$ cat src/rtl/tsn_sched_pkg.sv
// -----------------------------------------------------------------------------
// tsn_sched_pkg
// Shared definitions for the transmit scheduler: FSM state encoding, queue-id
// constants, error-bit indices and a small constant helper.
// No ports (package).
// -----------------------------------------------------------------------------
package tsn_sched_pkg;

    typedef enum logic [1:0] {
        ST_IDLE    = 2'd0,
        ST_READ    = 2'd1,
        ST_WAIT_MD = 2'd2,
        ST_WAIT_TX = 2'd3
    } sched_state_t;

    // Queue ids, highest priority first
    localparam logic [1:0] Q_TSN_EVEN = 2'd0;
    localparam logic [1:0] Q_TSN_ODD  = 2'd1;
    localparam logic [1:0] Q_RC_PTP   = 2'd2;
    localparam logic [1:0] Q_BE       = 2'd3;

    // Bit positions within out_ts_err
    localparam int ERR_MD_TIMEOUT = 0;
    localparam int ERR_TX_TIMEOUT = 1;

    function automatic int max_int(input int a, input int b);
        return (a > b) ? a : b;
    endfunction

endpackage

$ cat src/rtl/prio_enc4.sv
// -----------------------------------------------------------------------------
// prio_enc4
// Combinational strict-priority encoder: q0 beats q1 beats q2 beats q3.
// Ports:
//   eligible [3:0]  in   one bit per queue, 1 = may be served
//   valid           out  at least one queue is eligible
//   qid      [1:0]  out  highest-priority eligible queue (meaningless if !valid)
// -----------------------------------------------------------------------------
module prio_enc4
    import tsn_sched_pkg::*;
(
    input  logic [3:0] eligible,
    output logic       valid,
    output logic [1:0] qid
);

    always_comb begin
        valid = |eligible;
        qid   = Q_BE;
        if (eligible[0]) begin
            qid = Q_TSN_EVEN;
        end else if (eligible[1]) begin
            qid = Q_TSN_ODD;
        end else if (eligible[2]) begin
            qid = Q_RC_PTP;
        end
    end

endmodule

$ cat src/rtl/tx_sched.sv
// -----------------------------------------------------------------------------
// tx_sched
// Transmit-side scheduler. Picks one gate-open, non-empty queue by strict
// priority, pulses its FIFO read enable, captures the returned metadata,
// forwards it to the port transmitter and waits for that frame to finish.
// Ports:
//   clk, rst_n               clock, asynchronous active-low reset
//   in_ts_fifo_empty [3:0]   per-queue FIFO empty flags
//   in_ts_gate_open  [3:0]   per-queue gate state from GC
//   out_ts_q0..q3_rden       one-cycle FIFO read enables (registered)
//   in_ts_md [7:0]           metadata from the buffer
//   in_ts_md_wr              metadata valid, one cycle after a rden
//   out_ts_md [7:0]          captured metadata forwarded to the transmitter
//   out_ts_md_wr             one-cycle valid for out_ts_md / out_ts_qid
//   out_ts_qid [1:0]         queue the forwarded metadata came from
//   in_ts_tx_done            transmitter finished the frame (pulse)
//   out_ts_busy              scheduler is not idle
//   out_ts_err [1:0]         pulses: bit0 metadata timeout, bit1 tx timeout
// -----------------------------------------------------------------------------
module tx_sched
    import tsn_sched_pkg::*;
#(
    parameter int TX_TIMEOUT = 4096,
    parameter int MD_TIMEOUT = 4
) (
    input  logic       clk,
    input  logic       rst_n,
    input  logic [3:0] in_ts_fifo_empty,
    input  logic [3:0] in_ts_gate_open,
    output logic       out_ts_q0_rden,
    output logic       out_ts_q1_rden,
    output logic       out_ts_q2_rden,
    output logic       out_ts_q3_rden,
    input  logic [7:0] in_ts_md,
    input  logic       in_ts_md_wr,
    output logic [7:0] out_ts_md,
    output logic       out_ts_md_wr,
    output logic [1:0] out_ts_qid,
    input  logic       in_ts_tx_done,
    output logic       out_ts_busy,
    output logic [1:0] out_ts_err
);

    localparam int CNT_W = $clog2(max_int(TX_TIMEOUT, MD_TIMEOUT)) + 1;
    localparam logic [CNT_W-1:0] CNT_MAX  = '1;
    // Timeouts fire on the last allowed cycle so the error pulse lands exactly
    // N cycles after entering the waiting state.
    localparam logic [CNT_W-1:0] MD_LIMIT = CNT_W'(MD_TIMEOUT - 1);
    localparam logic [CNT_W-1:0] TX_LIMIT = CNT_W'((TX_TIMEOUT > 0) ? TX_TIMEOUT - 1 : 0);

    sched_state_t     state_q, state_d;
    logic [1:0]       sel_q, sel_d;
    logic [CNT_W-1:0] cnt_q, cnt_d;
    logic [3:0]       rden_q, rden_d;
    logic [7:0]       md_q, md_d;
    logic             md_wr_q, md_wr_d;
    logic [1:0]       qid_q, qid_d;
    logic [1:0]       err_q, err_d;

    logic [3:0]       eligible;
    logic             enc_valid;
    logic [1:0]       enc_qid;

    assign eligible = ~in_ts_fifo_empty & in_ts_gate_open;

    prio_enc4 u_prio_enc4 (
        .eligible (eligible),
        .valid    (enc_valid),
        .qid      (enc_qid)
    );

    always_comb begin
        state_d = state_q;
        sel_d   = sel_q;
        rden_d  = '0;
        md_d    = md_q;
        md_wr_d = 1'b0;
        qid_d   = qid_q;
        err_d   = '0;

        case (state_q)
            ST_IDLE: begin
                // Eligibility is only sampled here; once a read is committed
                // later gate/empty changes cannot cancel it.
                if (enc_valid) begin
                    sel_d   = enc_qid;
                    rden_d  = 4'b0001 << enc_qid;
                    state_d = ST_READ;
                end
            end
            ST_READ: begin
                state_d = ST_WAIT_MD;
            end
            ST_WAIT_MD: begin
                if (in_ts_md_wr) begin
                    md_d    = in_ts_md;
                    qid_d   = sel_q;
                    md_wr_d = 1'b1;
                    state_d = ST_WAIT_TX;
                end else if (cnt_q >= MD_LIMIT) begin
                    err_d[ERR_MD_TIMEOUT] = 1'b1;
                    state_d               = ST_IDLE;
                end
            end
            ST_WAIT_TX: begin
                // The forwarded-metadata pulse coincides with the first cycle
                // here, so a same-cycle tx_done is naturally accepted.
                if (in_ts_tx_done) begin
                    state_d = ST_IDLE;
                end else if ((TX_TIMEOUT != 0) && (cnt_q >= TX_LIMIT)) begin
                    err_d[ERR_TX_TIMEOUT] = 1'b1;
                    state_d               = ST_IDLE;
                end
            end
            default: begin
                state_d = ST_IDLE;
            end
        endcase

        // Single shared watchdog: restart on any state change, never wrap.
        if (state_d != state_q) begin
            cnt_d = '0;
        end else if (cnt_q == CNT_MAX) begin
            cnt_d = cnt_q;
        end else begin
            cnt_d = cnt_q + 1'b1;
        end
    end

    always_ff @(posedge clk or negedge rst_n) begin
        if (!rst_n) begin
            state_q <= ST_IDLE;
            sel_q   <= '0;
            cnt_q   <= '0;
            rden_q  <= '0;
            md_q    <= '0;
            md_wr_q <= 1'b0;
            qid_q   <= '0;
            err_q   <= '0;
        end else begin
            state_q <= state_d;
            sel_q   <= sel_d;
            cnt_q   <= cnt_d;
            rden_q  <= rden_d;
            md_q    <= md_d;
            md_wr_q <= md_wr_d;
            qid_q   <= qid_d;
            err_q   <= err_d;
        end
    end

    assign out_ts_q0_rden = rden_q[0];
    assign out_ts_q1_rden = rden_q[1];
    assign out_ts_q2_rden = rden_q[2];
    assign out_ts_q3_rden = rden_q[3];
    assign out_ts_md      = md_q;
    assign out_ts_md_wr   = md_wr_q;
    assign out_ts_qid     = qid_q;
    assign out_ts_err     = err_q;
    assign out_ts_busy    = (state_q != ST_IDLE);

endmodule

$ cat config.mk
export PLATFORM = ihp-sg13g2
export DESIGN_NAME = tx_sched
export DESIGN_NICKNAME = d
export VERILOG_FILES = /design/src/rtl/tsn_sched_pkg.sv /design/src/rtl/prio_enc4.sv /design/src/rtl/tx_sched.sv
export SDC_FILE = /design/constraint.sdc
export NUM_CORES = 1
export LEC_CHECK = 0
export BUFFER_PORTS_ARGS = -buffer_cell sg13g2_buf_1
export CORE_MARGIN = 20
export CORE_UTILIZATION = 42
export DETAILED_ROUTE_END_ITERATION = 8
export GPL_ROUTABILITY_DRIVEN = 0
export HOLD_SLACK_MARGIN = 0.15
export PLACE_DENSITY_LB_ADDON = 0.1
export SLEW_MARGIN = 25
export SYNTH_ARGS = -nofsm -noshare
export SYNTH_HDL_FRONTEND = slang
export SYNTH_SLANG_ARGS = --single-unit
$ cat constraint.sdc
create_clock -name clk -period 1.15 [get_ports clk]
set_input_delay 0.0575 -clock clk [delete_from_list [all_inputs] [get_ports clk]]
set_output_delay 0.0575 -clock clk [all_outputs]
set_load 0.05 [all_outputs]
$ cat ihp-sg13g2_excerpts/config.mk
# Some lines of ihp-sg13g2/config.mk
# The design's config.mk overrides what is set with ?=.
export DONT_USE_CELLS += \
sg13g2_lgcp_1 \
sg13g2_sighold \
sg13g2_slgcp_1 \
sg13g2_dfrbp_2
export IO_PLACER_V ?= Metal2
export IO_PLACER_H ?= Metal3
export CORE_MARGIN ?= 17.5
export PLACE_DENSITY ?= 0.65
export MIN_ROUTING_LAYER    ?= Metal2
export MAX_ROUTING_LAYER    ?= Metal5
$ cat ihp-sg13g2_excerpts/tech.lef
# Some lines of ihp-sg13g2/lef/sg13g2_tech.lef
LAYER Metal1
  TYPE ROUTING ;
  DIRECTION HORIZONTAL ;
  PITCH 0.42 ;
  WIDTH 0.16 ;
END Metal1
LAYER Metal2
  TYPE ROUTING ;
  DIRECTION VERTICAL ;
  PITCH 0.48 ;
  WIDTH 0.20 ;
END Metal2
LAYER Metal3
  TYPE ROUTING ;
  DIRECTION HORIZONTAL ;
  PITCH 0.42 ;
  WIDTH 0.20 ;
END Metal3
LAYER Metal4
  TYPE ROUTING ;
  DIRECTION VERTICAL ;
  PITCH 0.48 ;
  WIDTH 0.20 ;
END Metal4
LAYER Metal5
  TYPE ROUTING ;
  DIRECTION HORIZONTAL ;
  PITCH 0.42 ;
  WIDTH 0.20 ;
END Metal5
# Some lines of ihp-sg13g2/lef/sg13g2_stdcell.lef
SITE CoreSite
  CLASS CORE ;
  SIZE 0.48 BY 3.78 ;
END CoreSite
$ cat ihp-sg13g2_excerpts/setRC.tcl
# Some lines of ihp-sg13g2/setRC.tcl
# Resistance in kohm and capacitance in pF, per um of wire. Final timing uses extracted values instead.
set_layer_rc -layer Metal2 -resistance 2.53519E-03 -capacitance 1.69121E-04
set_layer_rc -layer Metal3 -resistance 1.54329E-03 -capacitance 1.82832E-04
set_layer_rc -layer Metal4 -resistance 6.31424E-04 -capacitance 1.66454E-04
set_layer_rc -layer Metal5 -resistance 6.84051E-04 -capacitance 8.57431E-05
set_wire_rc -signal -resistance 2.07259E-03 -capacitance 1.73072E-04
set_wire_rc -clock -resistance 2.48603E-03 -capacitance 1.44812E-04
$ cat ihp-sg13g2_excerpts/cells.lib
/* Parts of the Liberty data used for synthesis and timing (excerpt, values as in the source).
   Cells: for some kinds of gate, the type with the most total area after synthesis (run 1). It also
   covers part of the worst setup path after layout (run 1). Some of that path's arcs have their
   delay table, with only the index points near the path's slews and loads. Where several tables fit
   an arc's edges, the slowest sets its delay; tables that set no delay on this path are left out.
   Other cells, attributes and tables are omitted. */
/* ihp-sg13g2/lib/sg13g2_stdcell_typ_1p20V_25C.lib */
library (sg13g2_stdcell_typ_1p20V_25C) {
  delay_model : table_lookup;
  capacitive_load_unit (1,pf);
  leakage_power_unit : "1pW";
  time_unit : "1ns";
  voltage_unit : "1V";
  nom_temperature : 25;
  nom_voltage : 1.2;
  operating_conditions (sg13g2_stdcell_typ_1p20V_25C) {
    process : 1;
    temperature : 25;
    voltage : 1.2;
  }
  lu_table_template (TIMING_DELAY_7x7ds1) {
    variable_1 : input_net_transition;
    variable_2 : total_output_net_capacitance;
  }
  cell (sg13g2_a221oi_1) {
    area : 14.5152;
    pin (Y) {
      direction : "output";
      function : "!((A1*A2)+(B1*B2)+C1)";
      max_capacitance : 0.3;
      timing () {
        related_pin : "B2";
        timing_sense : negative_unate;
        timing_type : combinational;
        when : "(A1 * !A2 * B1 * !C1)";
        cell_rise (TIMING_DELAY_7x7ds1) {
          index_1 ("0.0966, 0.174");
          index_2 ("0.001, 0.0234");
          values ( \
            "0.136267, 0.33759", \
            "0.157489, 0.364341" \
          );
        }
      }
    }
    pin (A1) {
      direction : "input";
      capacitance : 0.00296655;
      rise_capacitance : 0.00294125;
      fall_capacitance : 0.00299185;
    }
    pin (A2) {
      direction : "input";
      capacitance : 0.00300247;
      rise_capacitance : 0.00305076;
      fall_capacitance : 0.00295419;
    }
    pin (B1) {
      direction : "input";
      capacitance : 0.00292453;
      rise_capacitance : 0.00291621;
      fall_capacitance : 0.00293285;
    }
    pin (B2) {
      direction : "input";
      capacitance : 0.00302059;
      rise_capacitance : 0.00308525;
      fall_capacitance : 0.00295594;
    }
    pin (C1) {
      direction : "input";
      capacitance : 0.0028559;
      rise_capacitance : 0.00293337;
      fall_capacitance : 0.00277843;
    }
  }
  cell (sg13g2_and4_1) {
    area : 14.5152;
    cell_leakage_power : 151.909;
    pin (X) {
      direction : "output";
      function : "(A*B*C*D)";
      max_capacitance : 0.3;
      timing () {
        related_pin : "A";
        timing_sense : positive_unate;
        timing_type : combinational;
        cell_rise (TIMING_DELAY_7x7ds1) {
          index_1 ("0.0186, 0.0966, 0.174");
          index_2 ("0.001, 0.0234, 0.039");
          values ( \
            "0.113783, 0.19665, 0.242218", \
            "0.14386, 0.227413, 0.2729", \
            "0.168425, 0.252895, 0.298685" \
          );
        }
      }
    }
    pin (A) {
      direction : "input";
      capacitance : 0.00236977;
      rise_capacitance : 0.0023564;
      fall_capacitance : 0.00238314;
    }
    pin (B) {
      direction : "input";
      capacitance : 0.00249579;
      rise_capacitance : 0.00253026;
      fall_capacitance : 0.00246131;
    }
    pin (C) {
      direction : "input";
      capacitance : 0.00249119;
      rise_capacitance : 0.00253497;
      fall_capacitance : 0.00244741;
    }
    pin (D) {
      direction : "input";
      capacitance : 0.00249915;
      rise_capacitance : 0.00255237;
      fall_capacitance : 0.00244592;
    }
  }
  cell (sg13g2_dfrbpq_1) {
    area : 48.9888;
    cell_leakage_power : 510.516;
    pin (Q) {
      direction : "output";
      function : "IQ";
      max_capacitance : 0.3;
    }
    pin (CLK) {
      direction : "input";
      capacitance : 0.00276968;
      rise_capacitance : 0.00296935;
      fall_capacitance : 0.00253673;
    }
    pin (D) {
      direction : "input";
      capacitance : 0.00141962;
      rise_capacitance : 0.00140953;
      fall_capacitance : 0.00142972;
    }
    pin (RESET_B) {
      direction : "input";
      capacitance : 0.00508666;
      rise_capacitance : 0.00509659;
      fall_capacitance : 0.00507838;
    }
    ff (IQ,IQN) {
      clear : "RESET_B'";
      clocked_on : "CLK";
      next_state : "D";
    }
  }
  cell (sg13g2_mux2_1) {
    area : 18.144;
    cell_leakage_power : 246.339;
    pin (X) {
      direction : "output";
      function : "(!S*A0)+(S*A1)";
      max_capacitance : 0.3;
    }
    pin (A0) {
      direction : "input";
      capacitance : 0.00278055;
      rise_capacitance : 0.00282301;
      fall_capacitance : 0.00273808;
    }
    pin (A1) {
      direction : "input";
      capacitance : 0.00288461;
      rise_capacitance : 0.0029269;
      fall_capacitance : 0.00284232;
    }
    pin (S) {
      direction : "input";
      capacitance : 0.00505031;
      rise_capacitance : 0.00509659;
      fall_capacitance : 0.00500403;
    }
  }
  cell (sg13g2_nand4_1) {
    area : 10.8864;
    cell_leakage_power : 91.5718;
    pin (Y) {
      direction : "output";
      function : "!(A*B*C*D)";
      max_capacitance : 0.3;
      timing () {
        related_pin : "B";
        timing_sense : negative_unate;
        timing_type : combinational;
        cell_fall (TIMING_DELAY_7x7ds1) {
          index_1 ("0.0186, 0.0966, 0.174");
          index_2 ("0.001, 0.0234");
          values ( \
            "0.0712232, 0.249198", \
            "0.0971045, 0.281225", \
            "0.115536, 0.311595" \
          );
        }
      }
    }
    pin (A) {
      direction : "input";
      capacitance : 0.00287103;
      rise_capacitance : 0.00290247;
      fall_capacitance : 0.00283958;
    }
    pin (B) {
      direction : "input";
      capacitance : 0.00301034;
      rise_capacitance : 0.00310698;
      fall_capacitance : 0.00291369;
    }
    pin (C) {
      direction : "input";
      capacitance : 0.00302907;
      rise_capacitance : 0.00313842;
      fall_capacitance : 0.00291972;
    }
    pin (D) {
      direction : "input";
      capacitance : 0.00299934;
      rise_capacitance : 0.00312127;
      fall_capacitance : 0.00287742;
    }
  }
  cell (sg13g2_nor4_2) {
    area : 21.7728;
    pin (Y) {
      direction : "output";
      function : "!(A+B+C+D)";
      max_capacitance : 0.6;
      timing () {
        related_pin : "A";
        timing_sense : negative_unate;
        timing_type : combinational;
        cell_rise (TIMING_DELAY_7x7ds1) {
          index_1 ("0.0186, 0.0966");
          index_2 ("0.001, 0.0468");
          values ( \
            "0.111204, 0.386114", \
            "0.13666, 0.41212" \
          );
        }
      }
    }
    pin (A) {
      direction : "input";
      capacitance : 0.00575888;
      rise_capacitance : 0.00569235;
      fall_capacitance : 0.0058254;
    }
    pin (B) {
      direction : "input";
      capacitance : 0.00571716;
      rise_capacitance : 0.00569981;
      fall_capacitance : 0.0057345;
    }
    pin (C) {
      direction : "input";
      capacitance : 0.00567206;
      rise_capacitance : 0.00570015;
      fall_capacitance : 0.00564397;
    }
    pin (D) {
      direction : "input";
      capacitance : 0.00553397;
      rise_capacitance : 0.00571868;
      fall_capacitance : 0.00534926;
    }
  }
}
## The excerpt's cells in the synthesized netlist (run 1)

Cells by type:

| library cell | count | area (um^2) |
|---|---|---|
| dfrbpq_1 | 34 | 1,665.6 |
| mux2_1 | 13 | 235.9 |
| and4_1 | 9 | 130.6 |
| nand4_1 | 9 | 98.0 |
| nor4_2 | 2 | 43.5 |
| a221oi_1 | 1 | 14.5 |
| other types (18) | 81 | 725.8 |
| all cells | 149 | 2,913.9 |

## Cell delays on the worst setup path of the routed design (run 1)

Loads are pin plus wire capacitance. Wire resistance can move a delay away from a plain table lookup.

- Kind: register -> register
- Clock arrival at the launching flip-flop: 0.2158 ns

Arc by arc:

| library cell | pins | edges | wire delay to the input (ns) | input transition (ns) | fanout | load (pF) | arc delay (ns) | output arrival (ns) |
|---|---|---|---|---|---|---|---|---|
| dfrbpq_2 | CLK->Q | rise->fall | 0.0000 | 0.0388 | 2 | 0.0114 | 0.1907 | 0.4064 |
| nor4_2 | A->Y | fall->rise | 0.0002 | 0.0310 | 1 | 0.0057 | 0.1434 | 0.5500 |
| nand4_1 | B->Y | rise->fall | 0.0001 | 0.1112 | 2 | 0.0067 | 0.1484 | 0.6984 |
| a221oi_1 | B2->Y | fall->rise | 0.0000 | 0.1184 | 2 | 0.0078 | 0.2036 | 0.9021 |
| buf_2 | A->X | rise->rise | 0.0000 | 0.1700 | 7 | 0.0298 | 0.1620 | 1.0641 |
| and4_1 | A->X | rise->rise | 0.0004 | 0.0733 | 1 | 0.0044 | 0.1474 | 1.2118 |

- Data arrival time: 1.2119 ns
- Required time: 1.2489 ns
- Setup slack: 0.0370 ns

==> summary.txt, run 1 <==
Routing
  • Metal3 Wirelength: 2474 µm
  • Metal4 WL: 238 µm
  • Vias/cell: 6.225
  • DR pass1 iterations: 4
  • DRC viols: 0
  • Routed Antenna Nets: 0
  • Final WL: 5943 µm
  • Initial DRC count: 82
  • WL/cell: 25.18 µm
  • Metal2 Wirelength: 3230 µm
  • Via total after detailed routing: between 1000 and 1500

GRT
  • Initial antenna violation count: 0
  • First-pass GRT wire length: between 9000 and 10000 µm
  • Largest net degree at the start of global routing: 9
  • Total global-route track usage: 5.508%
  • Grt total ovfl: 0
  • Vias in the first global route: between 1000 and 1500

Placement
  • Pre-CTS setup slack: -0.01430 ns
  • Post-DP HPWL: 4332 µm
  • Placed Cells: about 200
  • IO Port Bufs: 37

Synth
  • Register area share after synthesis: 57.16%
  • Avg Inst Size Synth: between 15 and 20 µm²
  • Synth top area share: a little under three fifths
  • Synthesized instance count: about 150
  • FF+latch count, synth: 34
  • Top cells by count, synth: dfrbpq_1, mux2_1
  • Count leader, synth: dfrbpq_1
  • Primary FF master, synth: dfrbpq_1
  • Cell variety after synth: 24
  • Mapped Area: about 2900 µm²
  • Synth warnings: 1
  • Top cells by area, synth: dfrbpq_1, mux2_1, and4_1, and3_1, nand4_1
  • Net count after synthesis: 169
  • Top cell type by total area after synthesis: dfrbpq_1

Cells and area
  • Layout area overhead: 30.70%
  • Share of cells above drive strength 1: between 10% and 20%
  • Final layout net count: 252
  • Layout Utilization: a little under 60%
  • Ant. Diodes: 0
  • FILL cells: 347
  • Final std cells w/o fill: 236

STA
  • Worst Tran Pin Value: 0.2505 ns
  • Worst relative slew slack: 90.01%
  • Final hold violations: 0
  • RSZ-0062 raised after global routing: yes
  • Period minus WS final: 1.113 ns
  • Final Slew Violations: 0
  • Clock Skew: 0.002489 ns
  • Fin crit share: a little over nine tenths
  • Worst hold slack: roughly 0.19 ns
  • Max-fanout violation count: 0
  • Fin worst setup slack: 0.03705 ns
  • Final setup fails: 0
  • FMAX: 898.5 MHz

Clock network
  • Clk sinks: 34
  • CTS buffer count: 9
  • Root Buffer Master: buf_4
  • Worst-path clk slew: 0.04 ns
  • H-tree levels: 3
  • Clk Latency, worst-skew pair: between 0.2 and 0.25 ns
  • TritonCTS clock tree: done
  • Longest Clk Path Bufs: 2

Critical path
  • RR Endpoint: cnt_q[10]
  • Worst setup SP type: flop
  • Setup Crit Path Kind: flop to flop
  • CP Capture Type: flop
  • Critical Path RT: roughly 1.3 ns
  • Worst Reg-to-Reg Cells: 5
  • WP data arrival: between 1 and 1.5 ns
  • R2r setup slk: around 0.037 ns
  • R2r startpoint: cnt_q[9]
  • Crit Path Max Fanout: 7

Die
  • # Taps: 0
  • # rows: 21
  • Die W: 123.3 µm
  • Die ar.: 15200 µm²
  • Io pins: 38
  • Chip height: between 100 and 150 µm
  • Core box area: 6592 µm²
  • Initial Util: 44.21%

Status
  • Result of the run: finished clean

Hold path
  • Hold/Removal Path Class: primary input to asynchronous set/reset pin

Pwr
  • Worst IR Drop VDD: roughly 0.0090 V
  • Power per cell area: 1023 nW/µm²
  • Leakage: ~200 nW

Job
  • Maxcap violations: 0
==> through the flow <==
step / TNS (ns) / power (W) / area [µm²]
6_report: 0 / 0.003895 / 3808
5_1_grt: -0.2593 / 0.004065 / 3808
4_1_cts: 0 / 0.003899 / 3778
3_5_place_dp: -0.01965 / 0.003283 / 3319
3_3_place_gp: 0 / 0.003265 / 3319
2_1_floorplan: 0 / 0.002948 / 2914
==> power breakdown <==
group | internal [W] | total (W) | switching (W)
Sequential | 0.00204 | 0.00214 | 0.000101
Combinational | 0.000436 | 0.00118 | 0.000744
Clock | 0.000302 | 0.000576 | 0.000274
Total | 0.00278 | 0.00389 | 0.00112
==> registers in the layout, indices dropped and copies added, names as in the netlist <==
register,flops
state_q,2
out_ts_qid,2
out_ts_md,8
cnt_q,13
out_ts_err,2
rden_q,4
out_ts_md_wr,1
sel_q,2
==> placed cells by master (no fill, tap or decap), drive strengths merged <==
cell,n
nor2,6
nand2,9
nor3,3
and4,9
buf,70
inv,12
a21oi,9
nand3,8
or3,1
a221oi,1
nand4,9
dlygate4sd3,18
o21ai,1
and2,5
a21o,3
nor4,3
nor2b,3
nand2b,6
and3,9
dfrbpq,34
mux2,13
or2,4
==> metal layers <==
metal | global-route usage, % | part of all wire (%) | vias to the layer above
Metal5 | 0 | 0 | -
Metal4 | 0 | 4.0 | 0
Metal3 | 7.977 | 42 | 48
Metal2 | 14.94 | 54 | 685
Metal1 | - | - | 736
==> cells by family (layout without fill, tap and decap cells) <==
kind of cell / count (synthesis) / count (layout) / synth area share [%]
mux: 13 / 13 / 8.095
buf+inv: 13 / 100 / 2.927
flops: 34 / 34 / 57.16
compound gates: 14 / 14 / 4.919
simple gates: 75 / 75 / 26.90
==> critical path, stage by stage, from the launching register on <==
cell and delay (ns):
dfrbpq_2 0.19, nor4_2 0.14, nand4_1 0.15, a221oi_1 0.20, buf_2 0.16, and4_1 0.15
==> cell type report <==
class	instances	area (µm²)	area share (%)
flip-flops and latches	34	1669	43.83
multi-input cells	102	1170	30.73
repair buffers	79	772.9	20.30
clock buffers	9	130.6	3.430
clock inverters	6	32.66	0.8576
inverters	6	32.66	0.8576
==> what timing repair did <==
action,in CTS,in global routing
hold buffers,18,0
endpoints found under the setup margin,2,14
resized for setup,1,10
pin swaps,0,18
endpoints found under the hold margin,16,0
setup buffers,0,2
==> worst max path at each step <==
stage	start	to	slack (ns)
after CTS	cnt_q[4]	cnt_q[10]	0.009
after floorplan	cnt_q[4]	cnt_q[10]	0.006
after global routing	cnt_q[10]	cnt_q[1]	-0.05
after detailed placement	cnt_q[4]	cnt_q[10]	-0.01
after global placement	cnt_q[4]	cnt_q[8]	0.02
final	cnt_q[9]	cnt_q[10]	0.04
Power figures use the tool's default switching activity.
==> inputs of run 2 (changes only) <==
ABC_AREA = 1   (was not set)
ABC_CLOCK_PERIOD_IN_PS = 1150   (was not set)
CTS_BUF_LIST = sg13g2_buf_2   (was not set)
==> run 2 against run 1 <==
Against the previous run:
- non-clock buffer count rose by 5
- die area shrank 2.2%
- final cell count rose by 5.5%
==> summary.txt, run 2 <==
Status
  • Result of the run: finished clean

Cells and area
  • Commonest non-fill, non-tap cell in the layout: buf_1
  • Most frequent cells in the layout: buf_1, dfrbpq_1, inv_1, nor2_1, dlygate4sd3_1
  • Layout area overhead: 33.50%
  • Final layout net count: 265 (+5.2%)
  • Reg area: 1677 µm² (+0.43%)
  • Ant. Diodes: 0 (unchanged)
  • Share of cells above drive strength 1: 15.66% (+3.8 points)
  • FILL cells: 320 (-7.8%)
  • Largest Register: cnt_q
  • Largest register FFs: 13 (unchanged)
  • Layout Utilization: 61.06% (+3.3 points)
  • Area occupied by multi-input gates: 1051 µm² (-10%)

Hold path
  • Worst Hold Path Cells: 6
  • Hold/Removal Path Class: primary input to flop

Critical path
  • Critical Path RT: 1.29 ns (+0.04 ns)
  • CP Capture Type: flop
  • Worst Reg-to-Reg Cells: 10 (+5)
  • Crit path buffers/inverters: 1 (unchanged)
  • Stages on the worst setup path: 10 (+5)
  • Crit Path Max Fanout: 8 (+1)
  • Slowest-stage cell, CP: dfrbpq_2
  • Cell Chain, Critical Path: nand2_2 > nor2_2 > nand2_2 > nor2_2 > nand3_1 > nand3_1 > nand3_1 > nand2_2 > buf_8 > nor2_1
  • WP data arrival: 1.28 ns (+0.07 ns)
  • Delay-heaviest family, CP: simple AND/OR/NAND/NOR gates
  • Setup Crit Path Kind: flop to flop
  • Worst setup SP type: flop
  • Max incr delay on CP: 0.22 ns (+0.02 ns)

Pwr
  • Sw Share: 30.14% (+1.4 points)
  • Sequential Power Share: 55.7% (+0.8 points)
  • Worst IR Drop VDD: 0.02173 V (+140%)
  • Overall power: 0.003780 W (-2.9%)
  • Combinational share of power: 32.5% (+2.2 points)
  • Power per cell area: 1004 nW/µm² (-1.9%)
  • Leakage: 173.3 nW (-13%)
  • Psw: 0.001139 W (+1.9%)
  • Int Power: 0.002641 W (-4.9%)
  • Clk pwr share: 11.8% (-3.0 points)

Synth
  • Register area share after synthesis: 59.04% (+1.9 points)
  • Top cells by count, synth: dfrbpq_1, nor2_1, nand2_1
  • Compound-cell area share of the yosys netlist: 6.817% (+1.9 points)
  • Primary FF master, synth: dfrbpq_1
  • Proportion of synthesized area in mux cells: 5.145% (-2.9 points)
  • FF+latch count, synth: 34 (unchanged)
  • Count leader, synth: dfrbpq_1
  • XOR/XNOR share of the synthesized area: 4.116% (+4.1 points)
  • Top cells by area, synth: dfrbpq_1, mux2_1, nor2_1, nand2_1, xnor2_1
  • Largest family of logic cells by synthesized area: simple AND/OR/NAND/NOR gates
  • Avg Inst Size Synth: 18.44 µm² (-5.7%)
  • Synthesized instance count: 153 (+2.7%)
  • Net count after synthesis: 173 (+2.4%)
  • Cell variety after synth: 22 (-8.3%)
  • Synth top area share: 59.04% (+1.9 points)
  • Mapped Area: 2821 µm² (-3.2%)
  • Synth warnings: 1 (unchanged)
  • Top cell type by total area after synthesis: dfrbpq_1
  • Post-synthesis simple-gate area fraction: 20.19% (-6.7 points)

GRT
  • Largest net degree at the start of global routing: 9 (unchanged)
  • Metal3 Usage GRT: 7.793% (-0.18 points)
  • Vias in the first global route: 1378 (-3.5%)
  • Metal4 Use GR: 0% (unchanged)
  • Gr busiest metal: Metal2
  • Grt total ovfl: 0 (unchanged)
  • First-pass GRT wire length: 8438 µm (-8.2%)
  • Initial antenna violation count: 0 (unchanged)
  • GR Layer Usage Metal2: 14.61% (-0.34 points)
  • Total global-route track usage: 5.389% (-0.12 points)

Die
  • Chip height: 122.0 µm (-1.1%)
  • Die ar.: 14870 µm² (-2.2%)
  • Core box area: 6169 µm² (-6.4%)
  • Die W: 122.0 µm (-1.1%)
  • Io pins: 38 (unchanged)
  • # Taps: 0 (unchanged)
  • Initial Util: 45.74% (+1.5 points)
  • # rows: 20 (-4.8%)

STA
  • Period minus WS final: 1.143 ns (+0.02989 ns)
  • Worst Tran Pin Value: 0.2373 ns (-0.01316 ns)
  • Worst hold slack: 0.1778 ns (-0.01196 ns)
  • Final hold violations: 0 (unchanged)
  • FMAX: 875.0 MHz (-2.6%)
  • TNS Setup: 0 ns (unchanged)
  • Final setup fails: 0 (unchanged)
  • Worst relative slew slack: 90.54% (+0.52 points)
  • Fin worst setup slack: 0.007158 ns (-0.02989 ns)
  • RSZ-0062 raised after global routing: yes
  • Final Slew Violations: 0 (unchanged)
  • Fin crit share: 99.38% (+2.6 points)
  • Max-fanout violation count: 0 (unchanged)
  • Clock Skew: 0.008435 ns (+0.005946 ns)

Clock network
  • H-tree levels: 3 (unchanged)
  • Root Buffer Master: buf_2
  • CTS buffer count: 9 (unchanged)
  • Clk Latency, worst-skew pair: 0.25 ns (+0.03 ns)
  • TritonCTS clock tree: done
  • Longest Clk Path Bufs: 2 (unchanged)
  • Clk sinks: 34 (unchanged)
  • Worst-path clk slew: 0.06 ns (+0.02 ns)

Placement
  • Post-DP HPWL: 3967 µm (-8.4%)
  • IO Port Bufs: 37 (unchanged)
  • Pre-CTS setup slack: -0.02829 ns (-0.01398 ns)

Routing
  • Final WL: 5498 µm (-7.5%)
  • DR pass1 iterations: 4 (unchanged)
  • WL/cell: 22.08 µm (-12%)
  • DRC viols: 0 (unchanged)
  • Initial DRC count: 41 (-50%)
  • Vias/cell: 5.301 (-15%)
  • Routed Antenna Nets: 0 (unchanged)
  • Via total after detailed routing: 1320 (-10%)

Job
  • Maxcap violations: 0 (unchanged)
-- run 2: cell types whose count changed after synthesis, moves of 7 or more --
cell     delta
a21oi_2     +7
nand2_1     +9
nand4_1     -7
and3_1      -9
inv_1      +10
xnor2_1     +8
nor2_1     +14
and4_1      -9
-- run 2: cell families after synthesis --
logic type | Yosys count
and+or+nand+nor | 67
DFF | 34
buffers and inverters | 19
AOI/OAI and AO/OA | 17
xor gates and xnor gates | 8
muxes | 8
-- run 2: worst register-to-register path, stage delays in order (launching register included) --
cell and delay [ns]:
dfrbpq_2 0.22, nand2_2 0.09, nor2_2 0.09, nand2_2 0.06, nor2_2 0.06, nand3_1 0.10, nand3_1 0.10, nand3_1 0.11
nand2_2 0.08, buf_8 0.09, nor2_1 0.04
-- run 2: layout make-up --
type | instances | area share (%)
sequential | 34 | 44.51
multi-input combinational | 100 | 27.89
timing repair buffer | 84 | 22.25
inverter | 16 | 2.312
clock buffer | 9 | 2.168
clock inverter | 6 | 0.8671
-- run 2: stage by stage --
| step | std cells | cell area, µm² |
|---|---|---|
| floorplan | 153 | 2821 |
| global placement | 210 | 3277 |
| detailed placement | 210 | 3277 |
| CTS | 246 | 3718 |
| global route | 249 | 3767 |
| finish | 249 | 3767 |
-- run 2: path summary, 6_finish.rpt --
kind	start	slack, ns	end
worst max-delay path	cnt_q[1]	0.007	cnt_q[3]
worst min-delay path	in_ts_fifo_empty[3]	0.18	sel_q[0]
worst max register to register	cnt_q[1]	0.007	cnt_q[3]
worst min register to register	out_ts_qid[1]	0.29	out_ts_qid[1]
max in group asynchronous	rst_n	0.34	rden_q[1]
min in group asynchronous	rst_n	0.49	cnt_q[1]
-- run 2: metal layers --
metal	routed length, µm	vias to the layer above	part of all wire, %
Metal2	3202	584	58
Metal4	74	0	1.3
Metal3	2222	28	40
Metal1	-	708	-
Metal5	0	-	0
-- run 2: what timing repair did --
item,4_1_cts,5_1_grt
setup buffers,3,5
hold buffers,18,0
resized for setup,5,6
setup endpoints to repair,13,15
hold endpoints to repair,20,0
pin swaps,2,6
-- run 2: power by group through the flow --
stage / Clock (W) / Combinational, W / Sequential, W
floorplan: 0 / 0.000489 / 0.00245
global route: 0.000503 / 0.00132 / 0.00212
CTS: 0.000459 / 0.00124 / 0.00210
global placement: 0 / 0.00119 / 0.00212
detailed placement: 0 / 0.00118 / 0.00213
finish: 0.000444 / 0.00123 / 0.00211
==> inputs of run 3 (changes only) <==
ABC_AREA = not set   (was 1)
ABC_CLOCK_PERIOD_IN_PS = 1240   (was 1150)
clock period = 1.24 ns   (was 1.15 ns; I/O delays follow)
==> run 3 against run 2 <==
Against the previous run:
- clock power fell by 8.6%
- combinational power fell by 9.8%
- wire length rose by 9.9%
- power fell by 7.7%
- critical path depth fell by 3
- die area rose by 2.2%
- clock skew rose by 0.0033 ns
- non-clock buffer count fell by 1
==> summary.txt, run 3 (synthesis gave the netlist of run 1 again) <==
GRT
  • Initial antenna violation count: 0 (unchanged)
  • Total global-route track usage: 5.700% (+0.31 points)
  • Grt total ovfl: 0 (unchanged)
  • Vias in the first global route: 1497 (+8.6%)
  • Largest net degree at the start of global routing: 9 (unchanged)
  • First-pass GRT wire length: 9561 µm (+13%)

STA
  • Final Slew Violations: 0 (unchanged)
  • Max-fanout violation count: 0 (unchanged)
  • FMAX: 817.3 MHz (-6.6%)
  • Fin worst setup slack: 0.01653 ns (+0.009370 ns)
  • Clock Skew: 0.01174 ns (+0.003308 ns)
  • Final setup fails: 0 (unchanged)
  • Worst Tran Pin Value: 0.2342 ns (-0.003074 ns)
  • Fin crit share: 98.67% (-0.71 points)
  • Period minus WS final: 1.223 ns (+0.08063 ns)
  • TNS Setup: 0 ns (unchanged)
  • Worst hold slack: 0.2960 ns (+0.1182 ns)
  • Worst relative slew slack: 90.66% (+0.12 points)
  • Final hold violations: 0 (unchanged)

Critical path
  • RR Endpoint: cnt_q[2]
  • Worst Reg-to-Reg Cells: 7 (-3)
  • CP Capture Type: flop
  • Crit Path Max Fanout: 6 (-2)
  • WP data arrival: 1.35 ns (+0.07 ns)
  • Worst setup SP type: flop
  • Critical Path RT: 1.37 ns (+0.08 ns)
  • R2r setup slk: 0.02 ns (about the same)
  • Setup Crit Path Kind: flop to flop
  • R2r startpoint: cnt_q[8]

Cells and area
  • Largest Register: cnt_q
  • Commonest non-fill, non-tap cell in the layout: buf_1
  • FILL cells: 366 (+14%)
  • Final layout net count: 256 (-3.4%)
  • Ant. Diodes: 0 (unchanged)
  • Reg area: 1666 µm² (-0.65%)
  • Layout area overhead: 29.51%
  • Largest register FFs: 13 (unchanged)
  • Most frequent cells in the layout: buf_1, dfrbpq_1, dlygate4sd3_1, buf_2, mux2_1
  • Share of cells above drive strength 1: 8.750% (-6.9 points)
  • Area occupied by multi-input gates: 1163 µm² (+11%)

Clock network
  • Clk sinks: 34 (unchanged)
  • H-tree levels: 3 (unchanged)
  • Clk Latency, worst-skew pair: 0.25 ns (about the same)
  • Worst-path clk slew: 0.07 ns (about the same)
  • TritonCTS clock tree: done
  • Longest Clk Path Bufs: 2 (unchanged)
  • Root Buffer Master: buf_2
  • CTS buffer count: 9 (unchanged)

Routing
  • DR top layer: Metal5
  • Metal2 Wirelength: 3444 µm (+7.6%)
  • WL/cell: 25.17 µm (+14%)
  • Metal3 Wirelength: 2372 µm (+6.8%)
  • DRC viols: 0 (unchanged)
  • Vias/cell: 6.021 (+14%)
  • DR pass1 iterations: 4 (unchanged)
  • Routed Antenna Nets: 0 (unchanged)
  • Initial DRC count: 83 (+100%)
  • Via total after detailed routing: 1445 (+9.5%)
  • Metal4 WL: 191 µm (+160%)
  • Final WL: 6041 µm (+9.9%)

Die
  • Core box area: 6592 µm² (+6.9%)
  • Die W: 123.3 µm (+1.1%)
  • Io pins: 38 (unchanged)
  • # Taps: 0 (unchanged)
  • Initial Util: 44.21% (-1.5 points)
  • # rows: 21 (+5.0%)
  • Die ar.: 15200 µm² (+2.2%)
  • Chip height: 123.3 µm (+1.1%)

Placement
  • Post-DP HPWL: 4256 µm (+7.3%)
  • IO Port Bufs: 37 (unchanged)
  • Pre-CTS setup slack: 0.03693 ns (+0.06522 ns)

Pwr
  • Leakage: 195.9 nW (+13%)
  • Power per cell area: 924.8 nW/µm² (-7.8%)
  • Clk pwr share: 11.6% (-0.2 points)
  • Sequential Power Share: 56.5% (+0.8 points)
  • Sw Share: 30.06% (-0.080 points)
  • Combinational share of power: 31.8% (-0.7 points)
  • Psw: 0.001049 W (-7.9%)
  • Overall power: 0.003490 W (-7.7%)
  • Worst IR Drop VDD: 0.005673 V (-74%)
  • Int Power: 0.002441 W (-7.6%)

Hold path
  • Hold/Removal Path Class: primary input to flop
  • Worst Hold Path Cells: 6 (unchanged)
  • Worst hold path endpoint: cnt_q[8]
  • Hold path startpoint: in_ts_gate_open[3]

Status
  • Result of the run: finished clean

Job
  • Maxcap violations: 0 (unchanged)
## run 3: power groups by stage
stage | combinational, W | sequential [W] | clock (W)
2_1_floorplan | 0.000421 | 0.00231 | 0
3_3_place_gp | 0.00103 | 0.00199 | 0
3_5_place_dp | 0.00105 | 0.00200 | 0
4_1_cts | 0.00109 | 0.00197 | 0.000418
5_1_grt | 0.00119 | 0.00199 | 0.000468
6_report | 0.00111 | 0.00197 | 0.000406
## run 3: what timing repair did
action                                  CTS  global route
endpoints found under the setup margin    0            11
hold endpoints to repair                 20             0
setup buffers                             0             2
gates resized for setup                   0             5
hold buffers                             20             0
## run 3: per-stage QoR
stage,cell area (µm²),std cells,util (%)
global route,3774,240,57.25
floorplan,2914,149,-
detailed placement,3309,203,50.21
global placement,3309,203,50.21
CTS,3750,238,56.90
finish,3774,240,57.25
## run 3: final cells by class
class	instances	share of cell area (%)
clock buffers	9	2.163
multi-input cells	102	30.82
inverters	6	0.8654
flip-flops and latches	34	44.13
clock inverters	6	0.8654
repair buffers	83	21.15
## run 3: how the worst max path moves through the flow
| stage | start | end |
|---|---|---|
| after floorplan | cnt_q[4] | cnt_q[10] |
| after global placement | cnt_q[7] | cnt_q[2] |
| after detailed placement | cnt_q[7] | cnt_q[2] |
| after CTS | cnt_q[7] | cnt_q[2] |
| after global routing | cnt_q[3] | cnt_q[2] |
| final | cnt_q[8] | cnt_q[2] |
## run 3: per-layer routing
metal	vias up	global-route usage, %
Metal5	-	0
Metal2	663	15.34
Metal1	743	-
Metal4	2	0.3383
Metal3	37	8.092
## run 3: worst max-delay path: stages (launching register included)
cell and delay, ns:
dfrbpq_1 0.22, buf_1 0.11, and3_2 0.19, buf_2 0.12, nand4_1 0.12, buf_2 0.13, a21oi_1 0.08, and3_1 0.13
